File: src/rtl/ps2_host_tx_pkg.sv
// Shared types and constants for the PS/2 host-to-device transmitter.
// State encoding, status bit positions and common keyboard commands.
package ps2_host_tx_pkg;

  typedef enum logic [2:0] {
    ST_IDLE,
    ST_INHIBIT,
    ST_RTS,
    ST_BITS,
    ST_LINEACK,
    ST_RELEASE
  } tx_state_e;

  localparam int STAT_BUSY = 0;
  localparam int STAT_DONE = 1;
  localparam int STAT_ERR  = 2;
  localparam int STAT_DROP = 3;

  localparam logic [7:0] CMD_SET_LEDS = 8'hED;
  localparam logic [7:0] CMD_ENABLE   = 8'hF4;
  localparam logic [7:0] CMD_RESET    = 8'hFF;

  function automatic logic odd_parity(input logic [7:0] b);
    return ~^b;
  endfunction

endpackage

File: src/rtl/ps2_host_tx_sync.sv
// Two-flop synchroniser for the PS/2 clock and data pins with a
// registered falling-edge pulse aligned to the synchronised clock.
module ps2_line_sync (
  input  logic clk,
  input  logic rst_n,
  input  logic clk_i,
  input  logic data_i,
  output logic clk_s,
  output logic data_s,
  output logic fall
);

  logic [1:0] clk_ff_q, clk_ff_d;
  logic [1:0] dat_ff_q, dat_ff_d;
  logic       fall_q, fall_d;

  always_comb begin
    clk_ff_d = {clk_ff_q[0], clk_i};
    dat_ff_d = {dat_ff_q[0], data_i};
    // high in the same cycle clk_s first reads 0
    fall_d   = clk_ff_q[1] & ~clk_ff_q[0];
  end

  always_ff @(posedge clk or negedge rst_n) begin
    if (!rst_n) begin
      clk_ff_q <= 2'b11;
      dat_ff_q <= 2'b11;
      fall_q   <= 1'b0;
    end else begin
      clk_ff_q <= clk_ff_d;
      dat_ff_q <= dat_ff_d;
      fall_q   <= fall_d;
    end
  end

  assign clk_s  = clk_ff_q[1];
  assign data_s = dat_ff_q[1];
  assign fall   = fall_q;

endmodule

File: src/rtl/ps2_host_tx.sv
// Wishbone slave sending one host-to-device PS/2 command byte
// over open-drain clock/data drives, with status readback.
module ps2_host_tx
  import ps2_host_tx_pkg::*;
#(
  parameter int unsigned INHIBIT_CYCLES = 5000,
  parameter int unsigned RTS_CYCLES     = 50,
  parameter int unsigned TIMEOUT_CYCLES = 1000000
) (
  input  logic        clk,
  input  logic        reset,
  input  logic        STB,
  input  logic        WE,
  input  logic [31:0] DAT_I,
  output logic [31:0] DAT_O,
  output logic        ACK,
  input  logic        kbd_clk_i,
  input  logic        kbd_data_i,
  output logic        kbd_clk_drive_low,
  output logic        kbd_data_drive_low,
  output logic        tx_active
);

  localparam int unsigned PH_MAX =
    (INHIBIT_CYCLES > RTS_CYCLES) ? INHIBIT_CYCLES : RTS_CYCLES;
  localparam int CW = $clog2(PH_MAX) + 1;
  localparam int TW = $clog2(TIMEOUT_CYCLES) + 1;
  localparam logic [CW-1:0] INH_LAST = CW'(INHIBIT_CYCLES - 1);
  localparam logic [CW-1:0] RTS_LAST = CW'(RTS_CYCLES - 1);
  localparam logic [TW-1:0] TMO_LAST = TW'(TIMEOUT_CYCLES - 1);

  tx_state_e     state_q, state_d;
  logic [CW-1:0] cnt_q, cnt_d;
  logic [TW-1:0] tmo_q, tmo_d;
  logic [3:0]    idx_q, idx_d;
  logic [7:0]    byte_q, byte_d;
  logic          par_q, par_d;
  logic          clk_drv_q, clk_drv_d;
  logic          dat_drv_q, dat_drv_d;
  logic          ack_q, ack_d;
  logic          done_q, done_d;
  logic          err_q, err_d;
  logic          drop_q, drop_d;

  logic       line_clk, line_dat, line_fall;
  logic       wr;
  logic [9:0] frame;
  logic       unused_dat_hi;

  ps2_line_sync u_sync (
    .clk    (clk),
    .rst_n  (reset),
    .clk_i  (kbd_clk_i),
    .data_i (kbd_data_i),
    .clk_s  (line_clk),
    .data_s (line_dat),
    .fall   (line_fall)
  );

  assign wr            = STB & WE & ~ack_q;
  assign frame         = {1'b1, par_q, byte_q};
  assign unused_dat_hi = ^DAT_I[31:8];

  always_comb begin
    state_d   = state_q;
    cnt_d     = cnt_q;
    tmo_d     = tmo_q;
    idx_d     = idx_q;
    byte_d    = byte_q;
    par_d     = par_q;
    clk_drv_d = clk_drv_q;
    dat_drv_d = dat_drv_q;
    done_d    = done_q;
    err_d     = err_q;
    drop_d    = drop_q;
    ack_d     = STB & ~ack_q;

    unique case (state_q)
      ST_IDLE: begin
        clk_drv_d = 1'b0;
        dat_drv_d = 1'b0;
        if (wr) begin
          byte_d    = DAT_I[7:0];
          par_d     = odd_parity(DAT_I[7:0]);
          done_d    = 1'b0;
          err_d     = 1'b0;
          drop_d    = 1'b0;
          cnt_d     = '0;
          clk_drv_d = 1'b1;
          state_d   = ST_INHIBIT;
        end
      end
      ST_INHIBIT: begin
        cnt_d = cnt_q + 1'b1;
        if (cnt_q == INH_LAST) begin
          cnt_d     = '0;
          dat_drv_d = 1'b1;
          state_d   = ST_RTS;
        end
      end
      ST_RTS: begin
        cnt_d = cnt_q + 1'b1;
        if (cnt_q == RTS_LAST) begin
          clk_drv_d = 1'b0;
          tmo_d     = '0;
          idx_d     = '0;
          state_d   = ST_BITS;
        end
      end
      ST_BITS: begin
        if (line_fall) begin
          dat_drv_d = ~frame[idx_q];
          idx_d     = idx_q + 1'b1;
          if (idx_q == 4'd9) state_d = ST_LINEACK;
        end
      end
      ST_LINEACK: begin
        if (line_fall) begin
          done_d  = ~line_dat;
          err_d   = line_dat;
          state_d = ST_RELEASE;
        end
      end
      ST_RELEASE: begin
        if (line_clk && line_dat) state_d = ST_IDLE;
      end
      default: state_d = ST_IDLE;
    endcase

    // the device gets a bounded window from clock release to line ACK
    if (state_q == ST_BITS || state_q == ST_LINEACK ||
        state_q == ST_RELEASE) begin
      tmo_d = tmo_q + 1'b1;
      if (tmo_q == TMO_LAST) begin
        err_d     = 1'b1;
        done_d    = 1'b0;
        clk_drv_d = 1'b0;
        dat_drv_d = 1'b0;
        state_d   = ST_IDLE;
      end
    end

    if (wr && state_q != ST_IDLE) drop_d = 1'b1;
  end

  always_ff @(posedge clk or negedge reset) begin
    if (!reset) begin
      state_q   <= ST_IDLE;
      cnt_q     <= '0;
      tmo_q     <= '0;
      idx_q     <= '0;
      byte_q    <= '0;
      par_q     <= 1'b0;
      clk_drv_q <= 1'b0;
      dat_drv_q <= 1'b0;
      ack_q     <= 1'b0;
      done_q    <= 1'b0;
      err_q     <= 1'b0;
      drop_q    <= 1'b0;
    end else begin
      state_q   <= state_d;
      cnt_q     <= cnt_d;
      tmo_q     <= tmo_d;
      idx_q     <= idx_d;
      byte_q    <= byte_d;
      par_q     <= par_d;
      clk_drv_q <= clk_drv_d;
      dat_drv_q <= dat_drv_d;
      ack_q     <= ack_d;
      done_q    <= done_d;
      err_q     <= err_d;
      drop_q    <= drop_d;
    end
  end

  assign tx_active          = (state_q != ST_IDLE);
  assign ACK                = ack_q;
  assign kbd_clk_drive_low  = clk_drv_q;
  assign kbd_data_drive_low = dat_drv_q;

  always_comb begin
    DAT_O            = '0;
    DAT_O[STAT_BUSY] = tx_active;
    DAT_O[STAT_DONE] = done_q;
    DAT_O[STAT_ERR]  = err_q;
    DAT_O[STAT_DROP] = drop_q;
  end

endmodule

File: config.mk
export PLATFORM = asap7
export DESIGN_NAME = ps2_host_tx
export DESIGN_NICKNAME = d
export VERILOG_FILES = /design/src/rtl/ps2_host_tx_pkg.sv /design/src/rtl/ps2_host_tx_sync.sv /design/src/rtl/ps2_host_tx.sv
export SDC_FILE = /design/constraint.sdc
export NUM_CORES = 1
export LEC_CHECK = 0
export BUFFER_PORTS_ARGS = -buffer_cell BUFx2_ASAP7_75t_R
export CORE_MARGIN = 1
export CORE_UTILIZATION = 53
export CORNER = BC
export CTS_BUF_LIST = BUFx8_ASAP7_75t_R
export CTS_CLUSTER_SIZE = 28
export DETAILED_ROUTE_END_ITERATION = 12
export PLACE_DENSITY = 0.86
export SLEW_MARGIN = 10
export SYNTH_ARGS = -nofsm -noshare
export SYNTH_HDL_FRONTEND = slang
export SYNTH_SLANG_ARGS = --single-unit
File: constraint.sdc
# times in ps, capacitances in fF
create_clock -name clk -period 205 [get_ports clk]
set_clock_uncertainty 5 [all_clocks]
set_input_delay 30.75 -clock clk [delete_from_list [all_inputs] [get_ports clk]]
set_output_delay 30.75 -clock clk [all_outputs]
set_load 2 [all_outputs]
File: asap7_excerpts/config.mk
# Excerpt of asap7/config.mk
# The design's config.mk overrides what is set with ?=.
export DONT_USE_CELLS          = *x1p*_ASAP7* *xp*_ASAP7*
export DONT_USE_CELLS          += SDF* ICG*
export MIN_ROUTING_LAYER       ?= M2
export MIN_CLK_ROUTING_LAYER   ?= M4
export MAX_ROUTING_LAYER       ?= M7
File: asap7_excerpts/tech.lef
# Excerpt of asap7/lef/asap7_tech_1x_201209.lef
LAYER M2
  TYPE ROUTING ;
  DIRECTION HORIZONTAL ;
  WIDTH 0.018 ;
  PITCH 0.045 0.036 ;
END M2
LAYER M3
  TYPE ROUTING ;
  DIRECTION VERTICAL ;
  PITCH 0.036 ;
  WIDTH 0.018 ;
END M3
LAYER M4
  TYPE ROUTING ;
  DIRECTION HORIZONTAL ;
  PITCH 0.048 ;
  WIDTH 0.024 ;
END M4
LAYER M5
  TYPE ROUTING ;
  DIRECTION VERTICAL ;
  PITCH 0.048 ;
  WIDTH 0.024 ;
END M5
LAYER M6
  TYPE ROUTING ;
  DIRECTION HORIZONTAL ;
  PITCH 0.064 ;
  WIDTH 0.032 ;
END M6
LAYER M7
  TYPE ROUTING ;
  DIRECTION VERTICAL ;
  PITCH 0.064 ;
  WIDTH 0.032 ;
  TYPE ROUTING ;
  DIRECTION VERTICAL ;
END M7
# Excerpt of asap7/lef/asap7sc7p5t_28_R_1x_220121a.lef
SITE asap7sc7p5t
  CLASS CORE ;
  SIZE 0.054 BY 0.270 ;
END asap7sc7p5t
File: asap7_excerpts/setRC.tcl
# Excerpt of asap7/setRC.tcl
# Resistance in kohm and capacitance in fF, per um of wire. Final timing uses extracted values instead.
set_layer_rc -layer M2 -resistance 4.62311E-02 -capacitance 1.84542E-01
set_layer_rc -layer M3 -resistance 3.63251E-02 -capacitance 1.53955E-01
set_layer_rc -layer M4 -resistance 2.03083E-02 -capacitance 1.89434E-01
set_layer_rc -layer M5 -resistance 1.93005E-02 -capacitance 1.71593E-01
set_layer_rc -layer M6 -resistance 1.18619E-02 -capacitance 1.76146E-01
set_layer_rc -layer M7 -resistance 1.25311E-02 -capacitance 1.47030E-01
set_wire_rc -signal -resistance 3.23151E-02 -capacitance 1.73323E-01
set_wire_rc -clock -resistance 5.13971E-02 -capacitance 1.44549E-01
File: asap7_excerpts/cells.lib
/* Excerpt of the cell library that the flow read, with its values unchanged. Cells: for some kinds
   of gate, the type with the most instances after synthesis of the first run. Some cells of the
   worst setup path after synthesis of the first run are included. Some of that path's arcs have
   their delay table, with only the index points near the path's slews and loads. Of an arc's
   conditions, only those that set its delay on the path are kept. The other tables are samples, cut
   to their first index points. All files have the units and conditions of the first. Other cells,
   attributes and tables are omitted. */
/* asap7/lib/NLDM/asap7sc7p5t_AO_RVT_FF_nldm_211120.lib.gz */
library (asap7sc7p5t_AO_RVT_FF_nldm_211120) {
  delay_model : table_lookup;
  capacitive_load_unit (1,ff);
  leakage_power_unit : "1pW";
  time_unit : "1ps";
  voltage_unit : "1V";
  nom_temperature : 0;
  nom_voltage : 0.77;
  operating_conditions (PVT_0P77V_0C) {
    process : 1;
    temperature : 0;
    voltage : 0.77;
  }
  lu_table_template (delay_template_7x7_x1) {
    variable_1 : input_net_transition;
    variable_2 : total_output_net_capacitance;
  }
  cell (AO221x2_ASAP7_75t_R) {
    area : 0.16038;
    pin (Y) {
      direction : output;
      function : "(A1 * A2) + (B1 * B2) + (C)";
      max_capacitance : 92.16;
      timing () {
        related_pin : "A1";
        timing_sense : positive_unate;
        timing_type : combinational;
        when : "(A2 * !B1 * !B2 * !C)";
        cell_rise (delay_template_7x7_x1) {
          index_1 ("20, 40, 80, 160");
          index_2 ("1.44, 2.88");
          values ( \
            "28.1234, 31.0422", \
            "33.9242, 36.8171", \
            "42.3624, 45.3555", \
            "53.6959, 56.8704" \
          );
        }
      }
    }
    pin (A1) {
      direction : input;
      capacitance : 0.523944;
    }
    pin (A2) {
      direction : input;
      capacitance : 0.489429;
    }
    pin (B1) {
      direction : input;
      capacitance : 0.570629;
    }
    pin (B2) {
      direction : input;
      capacitance : 0.537131;
    }
    pin (C) {
      direction : input;
      capacitance : 0.533998;
    }
  }
  cell (AOI211x1_ASAP7_75t_R) {
    area : 0.17496;
    pin (Y) {
      direction : output;
      function : "(!A1 * !B * !C) + (!A2 * !B * !C)";
      max_capacitance : 46.08;
      timing () {
        related_pin : "C";
        timing_sense : negative_unate;
        timing_type : combinational;
        when : "(!A1 * A2 * !B)";
        cell_rise (delay_template_7x7_x1) {
          index_1 ("20, 40, 80");
          index_2 ("5.76, 11.52");
          values ( \
            "32.1531, 53.9814", \
            "38.2158, 59.9911", \
            "48.8646, 72.2692" \
          );
        }
      }
    }
    pin (A1) {
      direction : input;
      capacitance : 0.91577;
    }
    pin (A2) {
      direction : input;
      capacitance : 0.997;
    }
    pin (B) {
      direction : input;
      capacitance : 0.975073;
    }
    pin (C) {
      direction : input;
      capacitance : 1.05968;
    }
  }
}
/* asap7/lib/NLDM/asap7sc7p5t_INVBUF_RVT_FF_nldm_220122.lib.gz */
library (asap7sc7p5t_INVBUF_RVT_FF_nldm_211120) {
  cell (BUFx2_ASAP7_75t_R) {
    area : 0.0729;
    leakage_power () {
      value : 86.9786;
    }
    pin (Y) {
      direction : output;
      function : "A";
      max_capacitance : 92.16;
    }
    pin (A) {
      direction : input;
      capacitance : 0.577042;
    }
  }
  cell (INVx1_ASAP7_75t_R) {
    area : 0.04374;
    leakage_power () {
      value : 32.6162;
    }
    pin (Y) {
      direction : output;
      function : "!A";
      max_capacitance : 46.08;
    }
    pin (A) {
      direction : input;
      capacitance : 0.683716;
    }
  }
}
/* asap7/lib/NLDM/asap7sc7p5t_SIMPLE_RVT_FF_nldm_211120.lib.gz */
library (asap7sc7p5t_SIMPLE_RVT_FF_nldm_250407) {
  lu_table_template (delay_template_7x7) {
    variable_1 : input_net_transition;
    variable_2 : total_output_net_capacitance;
  }
  cell (OR4x2_ASAP7_75t_R) {
    area : 0.11664;
    pin (Y) {
      direction : output;
      function : "(A) + (B) + (C) + (D)";
      max_capacitance : 92.16;
      timing () {
        related_pin : "C";
        timing_sense : positive_unate;
        timing_type : combinational;
        cell_fall (delay_template_7x7) {
          index_1 ("10, 20, 40");
          index_2 ("1.44, 2.88, 5.76");
          values ( \
            "32.0426, 35.3186, 40.5636", \
            "33.772, 37.0467, 42.2917", \
            "37.1491, 40.4303, 45.6838" \
          );
        }
      }
    }
    pin (A) {
      direction : input;
      capacitance : 0.656953;
    }
    pin (B) {
      direction : input;
      capacitance : 0.61397;
    }
    pin (C) {
      direction : input;
      capacitance : 0.611683;
    }
    pin (D) {
      direction : input;
      capacitance : 0.629715;
    }
  }
  cell (OR5x1_ASAP7_75t_R) {
    area : 0.11664;
    pin (Y) {
      direction : output;
      function : "(A) + (B) + (C) + (D) + (E)";
      max_capacitance : 46.08;
      timing () {
        related_pin : "B";
        timing_sense : positive_unate;
        timing_type : combinational;
        cell_fall (delay_template_7x7) {
          index_1 ("20, 40, 80");
          index_2 ("2.88, 5.76");
          values ( \
            "38.9584, 47.469", \
            "43.0967, 51.6327", \
            "49.5397, 58.2588" \
          );
        }
      }
    }
    pin (A) {
      direction : input;
      capacitance : 0.56734;
    }
    pin (B) {
      direction : input;
      capacitance : 0.522478;
    }
    pin (C) {
      direction : input;
      capacitance : 0.520474;
    }
    pin (D) {
      direction : input;
      capacitance : 0.52088;
    }
    pin (E) {
      direction : input;
      capacitance : 0.561649;
    }
  }
}
/* asap7/lib/NLDM/asap7sc7p5t_SEQ_RVT_FF_nldm_220123.lib */
library (asap7sc7p5t_SEQ_RVT_FF_nldm_220123) {
  lu_table_template (delay_template_7x7) {
    variable_1 : input_net_transition;
    variable_2 : total_output_net_capacitance;
  }
  power_lut_template (passive_power_template_7x1) {
    variable_1 : input_transition_time;
  }
  cell (DFFASRHQNx1_ASAP7_75t_R) {
    area : 0.37908;
    leakage_power () {
      value : 190.671;
    }
    pin (QN) {
      direction : output;
      function : "IQN";
      max_capacitance : 46.08;
      timing () {
        related_pin : "CLK";
        timing_sense : non_unate;
        timing_type : rising_edge;
        cell_fall (delay_template_7x7) {
          index_1 ("5, 10");
          index_2 ("2.88, 5.76");
          values ( \
            "46.7566, 56.3899", \
            "48.2945, 57.9249" \
          );
        }
      }
    }
    pin (CLK) {
      direction : input;
      capacitance : 0.503152;
      internal_power () {
        when : "(!D * !RESETN * !SETN * !QN)";
        rise_power (passive_power_template_7x1) {
          index_1 ("5, 10");
          values ( \
            "0.3345, 0.32966" \
          );
        }
      }
    }
    pin (D) {
      direction : input;
      capacitance : 0.623429;
    }
    pin (RESETN) {
      direction : input;
      capacitance : 0.802909;
    }
    pin (SETN) {
      direction : input;
      capacitance : 1.16446;
    }
    ff (IQN,IQNN) {
      clear : "!SETN";
      clocked_on : "CLK";
      next_state : "!D";
      preset : "!RESETN";
    }
  }
}
# --- The excerpt's cells in the synthesized netlist of the first run ---
synth_cell_usage:
  columns: ["lib_cell", "n", "area_um2"]
  rows:
  - ["DFFASRHQNx1", 62, 23.503]
  - ["BUFx2", 38, 2.770]
  - ["INVx1", 38, 1.662]
  - ["AOI211x1", 6, 1.050]
  - ["OR5x1", 5, 0.583]
  - ["OR4x2", 2, 0.233]
  - ["AO221x2", 1, 0.160]
  - ["types not in the excerpt (30)", 239, 24.144]
  - ["total", 391, 54.106]

# --- Cell delays on the worst setup path before layout of the first run ---
# No wires, ideal clock.
synth_path_start:
  path_type: "reg2reg"
  launch_clock_arrival_ps: 0.0
synth_path_arcs:
  columns: ["lib_cell", "arc", "edge_in_out", "input_transition_ps", "fanout", "load_fF", "arc_delay_ps"]
  rows:
  - ["DFFASRHQNx1", "CLK to QN", "rise to fall", 0.0, 5, 4.86, 51.8]
  - ["OR5x1", "B to Y", "fall to fall", 36.2, 4, 2.90, 42.4]
  - ["OR4x2", "C to Y", "fall to fall", 23.0, 6, 4.92, 41.3]
  - ["AOI211x1", "C to Y", "fall to rise", 21.3, 7, 5.82, 32.8]
  - ["AO221x2", "A1 to Y", "rise to rise", 56.7, 1, 0.62, 35.8]
synth_capture:
  t_arrival_ps: 204.0
  required_ps: 185.1
  path_slack_ps: -18.9

==> results of run 1 <==
==> where the power goes <==
part / total, uW / internal [uW] / leakage [uW] / switching, uW
clock network: 442 / 270 / 0.00197 / 172
registers: 418 / 381 / 0.00654 / 37.1
logic: 370 / 193 / 0.0302 / 177
total: 1230 / 844 / 0.0387 / 386
==> critical path: stages (launching register included) <==
cell and delay (ps):
DFFASRHQNx1 48, BUFx3 21, OR3x2 31, OR3x1 25, OR3x1 25, XNOR2x2 22
AND2x2 14
==> layer usage <==
| layer | up-vias | GRT usage | part of all wire |
|---|---|---|---|
| M7 | - | 0 | 0 |
| M3 | 263 | 0.183 | 0.53 |
| M4 | 43 | 0.0246 | 0.10 |
| M2 | 2196 | 0.185 | 0.34 |
| M6 | 0 | 0 | 0 |
| M1 | 1532 | - | - |
| M5 | 0 | 0.0313 | 0.036 |
==> registers in the layout, summed over array words and instances (netlist names) <==
| name | flops |
|---|---|
| done_q | 1 |
| drop_q | 1 |
| par_q | 1 |
| u_sync.dat_ff_q | 2 |
| u_sync.clk_ff_q | 2 |
| u_sync.fall | 1 |
| ACK | 1 |
| cnt_q | 14 |
| state_q | 3 |
| tmo_q | 21 |
| kbd_clk_drive_low | 1 |
| idx_q | 4 |
| err_q | 1 |
| kbd_data_drive_low | 1 |
| byte_q | 8 |
==> final timing paths <==
path / start / end / slack, ps / cells past startpoint
worst min-delay path: DAT_I[4] / byte_q[4]$_DFFE_PN0P_ / 2 / 2
worst max register to register: state_q[1]$_DFF_PN0_ / idx_q[3]$_DFFE_PN0P_ / 0.4 / 6
max in group asynchronous: reset / cnt_q[1]$_DFFE_PN0P_ / 126 / 3
worst max-delay path: state_q[1]$_DFF_PN0_ / idx_q[3]$_DFFE_PN0P_ / 0.4 / 6
min in group asynchronous: reset / tmo_q[16]$_DFFE_PN0P_ / 7 / 2
worst min register to register: u_sync.dat_ff_q[0]$_DFF_PN1_ / u_sync.dat_ff_q[1]$_DFF_PN1_ / 27 / 1
==> through the flow <==
stage / power (uW) / setup TNS (ps) / hold slack [ps] / cell area (sq um) / worst slack [ps]
2_1_floorplan: 692 / -95.9 / -0.0417 / 58.0 / -16.5
5_1_grt: 1270 / -9.61 / 0.623 / 67.7 / -2.31
6_report: 1230 / 0 / 1.57 / 67.7 / 0.447
3_5_place_dp: 768 / -50.0 / 26.9 / 63.4 / -10.2
3_3_place_gp: 761 / -29.2 / 26.6 / 63.4 / -7.45
4_1_cts: 1210 / 0 / 0.272 / 66.8 / 0.444
==> repair_timing <==
action	in CTS	in global routing
gates cloned	0	1
resized for setup	1	4
endpoints found under the setup margin	24	22
setup buffers	7	3
hold endpoints to repair	13	2
pin swaps	2	9
hold buffers	6	2
==> synthesized netlist by cell type (3+ instances only) <==
| cell type | instances |
|---|---|
| XNOR2x2 | 9 |
| OA211x2 | 9 |
| XOR2x2 | 5 |
| BUFx2 | 38 |
| AND3x1 | 22 |
| INVx1 | 38 |
| AOI21x1 | 10 |
| OA21x2 | 15 |
| OR5x1 | 5 |
| AO21x1 | 20 |
| AO221x1 | 3 |
| AND4x1 | 4 |
| OR4x1 | 11 |
| OR3x1 | 25 |
| AOI211x1 | 6 |
| AND5x1 | 5 |
| NAND2x1 | 22 |
| OR2x2 | 9 |
| NOR3x1 | 3 |
| AND2x2 | 21 |
| NOR2x1 | 17 |
| OAI21x1 | 14 |
| DFFASRHQNx1 | 62 |
==> area by class of cell <==
cell class	instances	area [sq um]
Fill cell	483	32.7
Multi-Input combinational cell	245	25.7
Sequential cell	62	23.5
Timing Repair Buffer	96	8.27
Tie cell	90	3.94
Tap cell	74	2.16
Clock buffer	12	2.10
Inverter	39	1.72
Clock inverter	4	0.248
==> cell families after synthesis <==
logic type,Yosys count,share of synthesized area
AO/OA/AOI/OAI,82,0.171
buffers and inverters,83,0.0962
XOR/XNOR,14,0.0415
other,2,0.00162
AND/OR/NAND/NOR,148,0.255
flip-flops,62,0.434
==> run metrics, run 1 <==
all-layer global routing usage 0.0868; Main synth FF type DFFASRHQNx1; leading cell types in the layout, fill and taps excluded DFFASRHQNx1 (62), TIEHIx1 (62), BUFx3 (62); DR WL M4 105 um; max-slew violation count 0; Synth-to-Final Area Change 25.0%; routed length per instance 1.69 um; Worst-Skew Late Latency 40 ps; # Max-Cap Violations 0; GRT overflow 0; wl on M2 354 um; max_slew headroom 0.718; first-pass GRT wire length 1.69 mm; DR DRC count 0; initial core utilization 0.539; 1st-iter DRT viols 97; Post-Route Utilization 0.674; # clock sinks 62; Crit path arrival time 226 ps; Mapped Area 54.1 sq um; nets@finish 581; worst-path fanout max 4; flops & latches, synth 62; post-synthesis sequential area ratio 0.434; largest area contributor in the netlist DFFASRHQNx1; Pleak 0.0387 uW; WL M3 553 um; final hold viol count 0; antenna cells 0; antenna viol nets, final 0; syn_area_per_cell 0.138 sq um; Pwr Density 18200 nW/um^2; Die Y 12.1 um; Worst-path clk slew 11 ps; clock root cell BUFx8; number of port buffers 21; status complete, no violations; largest cells by area after synthesis DFFASRHQNx1 (43%), BUFx2 (5.1%), OR3x1 (4.0%); vias per cell 6.49; num ports 74; Rows 37; VDD IR max 7.16 mV; asr flop ratio synth 1.00; CTS tree done; Die Area 146 sq um; Syn Inst Count 391; vias in the first global route 3822; Die Wd 12.1 um; layout cell share with drive strength beyond 1 0.345; cell count after placement 587; Max Root-Sink Buffers 2; total length of routed wires 1.05 mm; total core area 100 sq um; largest net degree at the start of global routing 26; Yosys cell types 37; min cycle time layout 205 ps; class of the worst hold path input pin to flip-flop; DR pass1 iterations 4; crit end category flip-flop; crit path kind flip-flop to flip-flop; hpwl dp 780 um; Data required, critical path 227 ps; Yosys top cell area share 0.434; setup repair after global routing missed its margin true; slew at the pin with the worst max-slew slack 90.2 ps; Final Cycle Share 0.998; final std cells w/o fill 622; Peak Freq 4890 MHz; RePlAce Congestion 0.526; startpoint types flip-flop; Setup Viol. Count Final 0; Vias 4034; H-tree Lvls 3; CTS buffer count 9; Yosys warnings 1
Power figures use the tool's default switching activity.
==> inputs of run 2 (changes only) <==
- ABC_AREA: not set -> 1
- CORE_UTILIZATION: 53 -> 54
- PLACE_DENSITY: 0.86 -> 0.87
- clock period: 205 -> 170 ps (I/O delays scaled with it)
==> run metrics, run 2 <==
status complete, but fails checks; failing checks negative setup slack; final hold viol count 0; worst-path fanout max 5; layout cell share with drive strength beyond 1 0.424; Worst-Skew Late Latency 40 ps; Data required, critical path 191 ps; 1st-iter DRT viols 70; CTS tree done; first-pass GRT wire length 2.02 mm; Largest Register tmo_q; Yosys cell types 38; Crit path arrival time 212 ps; Peak Freq 5230 MHz; total length of routed wires 1.27 mm; Synth-to-Final Area Change 33.2%; routed length per instance 1.71 um; syn_area_per_cell 0.137 sq um; Reg power frac 0.370; hpwl dp 902 um; largest area contributor in the netlist DFFASRHQNx1; WL M3 695 um; num ports 74; leading cell types in the layout, fill and taps excluded BUFx3 (95), DFFASRHQNx1 (62), TIEHIx1 (62); CTS buffer count 9; Max Root-Sink Buffers 2; Main synth FF type DFFASRHQNx1; Clk pwr share 0.547; clock root cell BUFx8; crit path kind flip-flop to flip-flop; largest net degree at the start of global routing 28; Pwr Density 11900 nW/um^2; Switching Share 0.286; largest cells by area after synthesis DFFASRHQNx1 (38%), NOR2x1 (7.4%), NAND2x1 (5.8%); DR pass1 iterations 4; post-synthesis sequential area ratio 0.381; Post-DP Area 75.2 sq um; total power draw 974 uW; slew at the pin with the worst max-slew slack 64.4 ps; Rows 39; VDD IR max 7.13 mV; vias in the first global route 4416; Setup Viol. Count Final 56; Finished Cell Area 82.1 sq um; Die Y 12.7 um; Vias 4559; vias per cell 6.16; most frequent cells after synthesis DFFASRHQNx1 (62), NOR2x1 (52), INVx1 (47); Pleak 0.0557 uW; max_slew headroom 0.799; asr flop ratio synth 1.00; Yosys warnings 1; RePlAce Congestion 0.544; class of the worst hold path input pin to flip-flop; final setup TNS -845 ps; Mapped Area 61.7 sq um; Die Area 161 sq um; # Max-Cap Violations 0; commonest non-fill, non-tap cell in the layout BUFx3; Final Cycle Share 1.12; min cycle time layout 191 ps; total core area 112 sq um; flops & latches, synth 62; Max stage delay on crit path 45 ps; setup repair after global routing missed its margin true; wl on M2 414 um; initial core utilization 0.550; antenna viol nets, final 0; Crit path max-delay family buffers and inverters; switching pwr 279 uW; Yosys top cell area share 0.381; Worst-path clk slew 12 ps; PnR worst setup slack -21.1 ps; DR DRC count 0; max-slew violation count 0; internal power 696 uW; Critical-path top delay cell DFFASRHQNx1; GRT overflow 0; startpoint types flip-flop; # clock sinks 62; antenna cells 0; most frequent cell after synthesis DFFASRHQNx1; biggest regs tmo_q x21, cnt_q x14, byte_q x8; # fillers 456; number of port buffers 21; crit end category flip-flop; Syn Inst Count 450; worst path cell trace BUFx3, BUFx6f, AND3x4, AND3x4, AOI21x1, BUFx6f, NAND2x2, AOI21x1; H-tree Lvls 3; Die Wd 12.7 um; nets@finish 696; combinational power share 0.082; all-layer global routing usage 0.0953; crit path buf inv count 3; DR top layer M5; DR WL M4 109 um; number of flip-flops in the largest register 21; pre-CTS WS -20.2 ps
run 2: cell count changes in the layout (fill, tap and decap cells not counted), sizes merged, moves of 8 or more:
cell,delta
BUF,+53
OAI22,+14
OR3,-24
OA211,-8
NAND2,+23
NAND3,+8
AOI21,+11
XOR2,+13
NOR2,+40
INV,+20
OR4,-11
run 2: logic make-up after synthesis:
family / Yosys count / share of synthesized area
xor+xnor: 26 / 0.0676
other cells: 2 / 0.00142
simple gates: 163 / 0.271
compound gates: 97 / 0.179
flops: 62 / 0.381
buf+inv: 100 / 0.0996
run 2: area by class of cell:
cell class | instances | area [sq um] | share of cell area
multi-input combinational | 286 | 33.4 | 0.407
sequential | 62 | 23.5 | 0.286
timing repair buffer | 150 | 13.7 | 0.167
tie | 90 | 3.94 | 0.0479
inverter | 59 | 3.02 | 0.0368
tap | 78 | 2.27 | 0.0277
clock buffer | 11 | 1.92 | 0.0234
clock inverter | 4 | 0.365 | 0.00444
run 2: layer usage:
| layer | up-vias | GRT usage |
|---|---|---|
| M1 | 1735 | - |
| M2 | 2498 | 0.204 |
| M3 | 272 | 0.210 |
| M4 | 54 | 0.0213 |
| M5 | 0 | 0.0271 |
| M6 | 0 | 0 |
| M7 | - | 0 |
run 2: per-stage QoR:
stage	hold WS, ps	instances	utilization
5_1_grt	1.45	740	0.733
2_1_floorplan	-5.29	538	-
3_5_place_dp	21.9	685	0.672
6_report	4.18	740	0.733
4_1_cts	2.70	731	0.720
3_3_place_gp	21.7	685	0.672
run 2: path summary, 6_finish.rpt:
check,startpoint,endpoint,slack [ps],depth (start not counted)
worst min register to register,u_sync.dat_ff_q[0]$_DFF_PN1_,u_sync.dat_ff_q[1]$_DFF_PN1_,27,1
worst max-delay path,state_q[2]$_DFF_PN0_,tmo_q[18]$_DFFE_PN0P_,-21,8
max in group asynchronous,reset,tmo_q[2]$_DFFE_PN0P_,99,4
worst min-delay path,kbd_data_i,u_sync.dat_ff_q[0]$_DFF_PN1_,4,3
min in group asynchronous,reset,drop_q$_DFFE_PN0P_,13,3
worst max register to register,state_q[2]$_DFF_PN0_,tmo_q[18]$_DFFE_PN0P_,-21,8
run 2: power by group through the flow:
stage                     Sequential (uW)  Combinational [uW]  Clock, uW
after floorplan                       368                59.3          0
after global placement                369                68.7          0
after detailed placement              369                69.5          0
after CTS                             361                77.6        538
after global routing                  361                84.9        558
final                                 361                80.3        533
run 2: timing repair:
| action | 4_1_cts | 5_1_grt |
|---|---|---|
| setup buffers | 14 | 10 |
| hold buffers | 16 | 0 |
| cloned | 1 | 0 |
| setup endpoints to repair | 45 | 57 |
| endpoints found under the hold margin | 25 | 0 |
| pin swaps | 17 | 18 |
| gates resized for setup | 17 | 16 |
run 2: worst reg2reg max path, delay by kind of cell (launching register included):
family                 cells  stage delay [ps]
AND/OR/NAND/NOR            3               46
AO/OA/AOI/OAI              2               29
buffers and inverters      3               53
flip-flops                 1               45
==> inputs of run 3 (changes only) <==
- CORE_UTILIZATION: 54 -> 44
- PLACE_DENSITY: 0.87 -> 0.74
==> run metrics, run 3 (synthesis results as in run 2) <==
largest net degree at the start of global routing 25; Vias 4315; layout cell share with drive strength beyond 1 0.411; Max stage delay on crit path 54 ps; num ports 74; worst-path fanout max 5; # fillers 690; 1st-iter DRT viols 44; commonest non-fill, non-tap cell in the layout BUFx3; VDD IR max 5.56 mV; pre-CTS WS -18.3 ps; Post-Route Utilization 0.595; DR pass1 iterations 3; routed length per instance 1.50 um; Peak Freq 5340 MHz; Critical-path top delay cell DFFASRHQNx1; total power draw 924 uW; final std cells w/o fill 741; Die Wd 13.8 um; H-tree Lvls 3; failing checks negative setup slack; setup repair after global routing missed its margin true; Crit. Startpoint cnt_q[0]$_DFFE_PN0P_; class of the worst hold path input pin to asynchronous set/reset pin; nets@finish 688; antenna cells 0; flop2flop setup slack -17 ps; total length of routed wires 1.11 mm; worst path cell trace NOR2x2, NAND2x2, INVx3, NAND3x2, OAI21x1, NAND2x2, BUFx6f, INVx8, OAI22x1; Die Area 191 sq um; Rows 43; CTS tree done; max_slew headroom 0.735; first-pass GRT wire length 1.84 mm; cell mode on critical path NAND2x2; Worst-path clk slew 12 ps; Setup Viol. Count Final 48; vias in the first global route 4204; Pleak 0.0545 uW; Max Root-Sink Buffers 2; crit end category flip-flop; number of flip-flops in the largest register 21; DR DRC count 0; final hold viol count 0; GRT overflow 0; Worst-Skew Late Latency 41 ps; all-layer global routing usage 0.0735; wl on M2 404 um; crit path kind flip-flop to flip-flop; number of port buffers 21; hpwl dp 866 um; vias per cell 5.82; Final Cycle Share 1.10; initial core utilization 0.451; Pwr Density 11400 nW/um^2; # Max-Cap Violations 0; leading cell types in the layout, fill and taps excluded BUFx3 (86), DFFASRHQNx1 (62), TIEHIx1 (62); WL M3 577 um; clock root cell BUFx8; Synth-to-Final Area Change 31.9%; status complete, but fails checks; total core area 137 sq um; cell count after placement 694; DR WL M4 87 um; Crit path arrival time 209 ps; RePlAce Congestion 0.523; DR top layer M5; slew at the pin with the worst max-slew slack 84.8 ps; Die Y 13.8 um; r2r worst-path depth 9; PnR worst setup slack -17.4 ps; max-slew violation count 0; # clock sinks 62; biggest regs tmo_q x21, cnt_q x14, byte_q x8; antenna viol nets, final 0; RR Startpoint cnt_q[0]$_DFFE_PN0P_; CTS buffer count 9; min cycle time layout 187 ps; startpoint types flip-flop; Data required, critical path 191 ps; Largest Register tmo_q
run 3: changes by cell type in the layout (fill, tap and decap cells not counted), moves of 2 or more:
cell	delta
NAND2x2	-2
BUFx3	-9
BUFx2	-3
INVx4	+2
INVx1	+2
BUFx8	-2
BUFx4f	+2
NAND2x1	+2
run 3: report_power, final:
part           internal (uW)  switching (uW)
Clock                    257             228
Sequential               358            2.46
Combinational           31.2            48.1
Total                    646             278
run 3: layer usage:
layer / vias up / global-route usage
M1: 1719 / -
M6: 0 / 0
M3: 194 / 0.153
M4: 41 / 0.0272
M2: 2361 / 0.156
M7: - / 0
M5: 0 / 0.0224
run 3: area by class of cell:
| class | instances | area, sq um | share of cell area |
|---|---|---|---|
| Multi-Input combinational cell | 286 | 33.2 | 0.408 |
| Sequential cell | 62 | 23.5 | 0.289 |
| Timing Repair Buffer | 141 | 13.0 | 0.160 |
| Tie cell | 90 | 3.94 | 0.0484 |
| Inverter | 59 | 3.00 | 0.0369 |
| Tap cell | 86 | 2.51 | 0.0308 |
| Clock buffer | 9 | 1.57 | 0.0194 |
| Clock inverter | 7 | 0.496 | 0.00609 |
| Timing Repair inverter | 1 | 0.102 | 0.00125 |
run 3: worst max-delay path, delay by kind of cell (launching register included):
family / cells / cell delay (ps)
simple gates: 4 / 55
flops: 1 / 54
buf+inv: 3 / 34
compound gates: 2 / 22
run 3: path summary, 6_finish.rpt:
path,end
max in group asynchronous,tmo_q[1]$_DFFE_PN0P_
min in group clk,u_sync.clk_ff_q[0]$_DFF_PN1_
worst min-delay path,idx_q[2]$_DFFE_PN0P_
worst max-delay path,cnt_q[5]$_DFFE_PN0P_
worst min register to register,u_sync.dat_ff_q[1]$_DFF_PN1_
worst max register to register,cnt_q[5]$_DFFE_PN0P_
run 3: metrics by stage:
| step | hold slack [ps] | TNS, ps | area, sq um |
|---|---|---|---|
| 2_1_floorplan | -5.29 | -538 | 66.3 |
| 3_3_place_gp | 22.2 | -382 | 75.6 |
| 3_5_place_dp | 22.2 | -441 | 75.6 |
| 4_1_cts | 2.55 | -473 | 80.5 |
| 5_1_grt | 1.66 | -783 | 81.4 |
| 6_report | 1.09 | -535 | 81.4 |
run 3: timing repair:
action,4_1_cts,5_1_grt
gates cloned,0,1
resized for setup,20,8
pin swaps,14,13
hold endpoints to repair,27,0
setup buffers,13,4
hold buffers,14,0
setup endpoints to repair,42,49
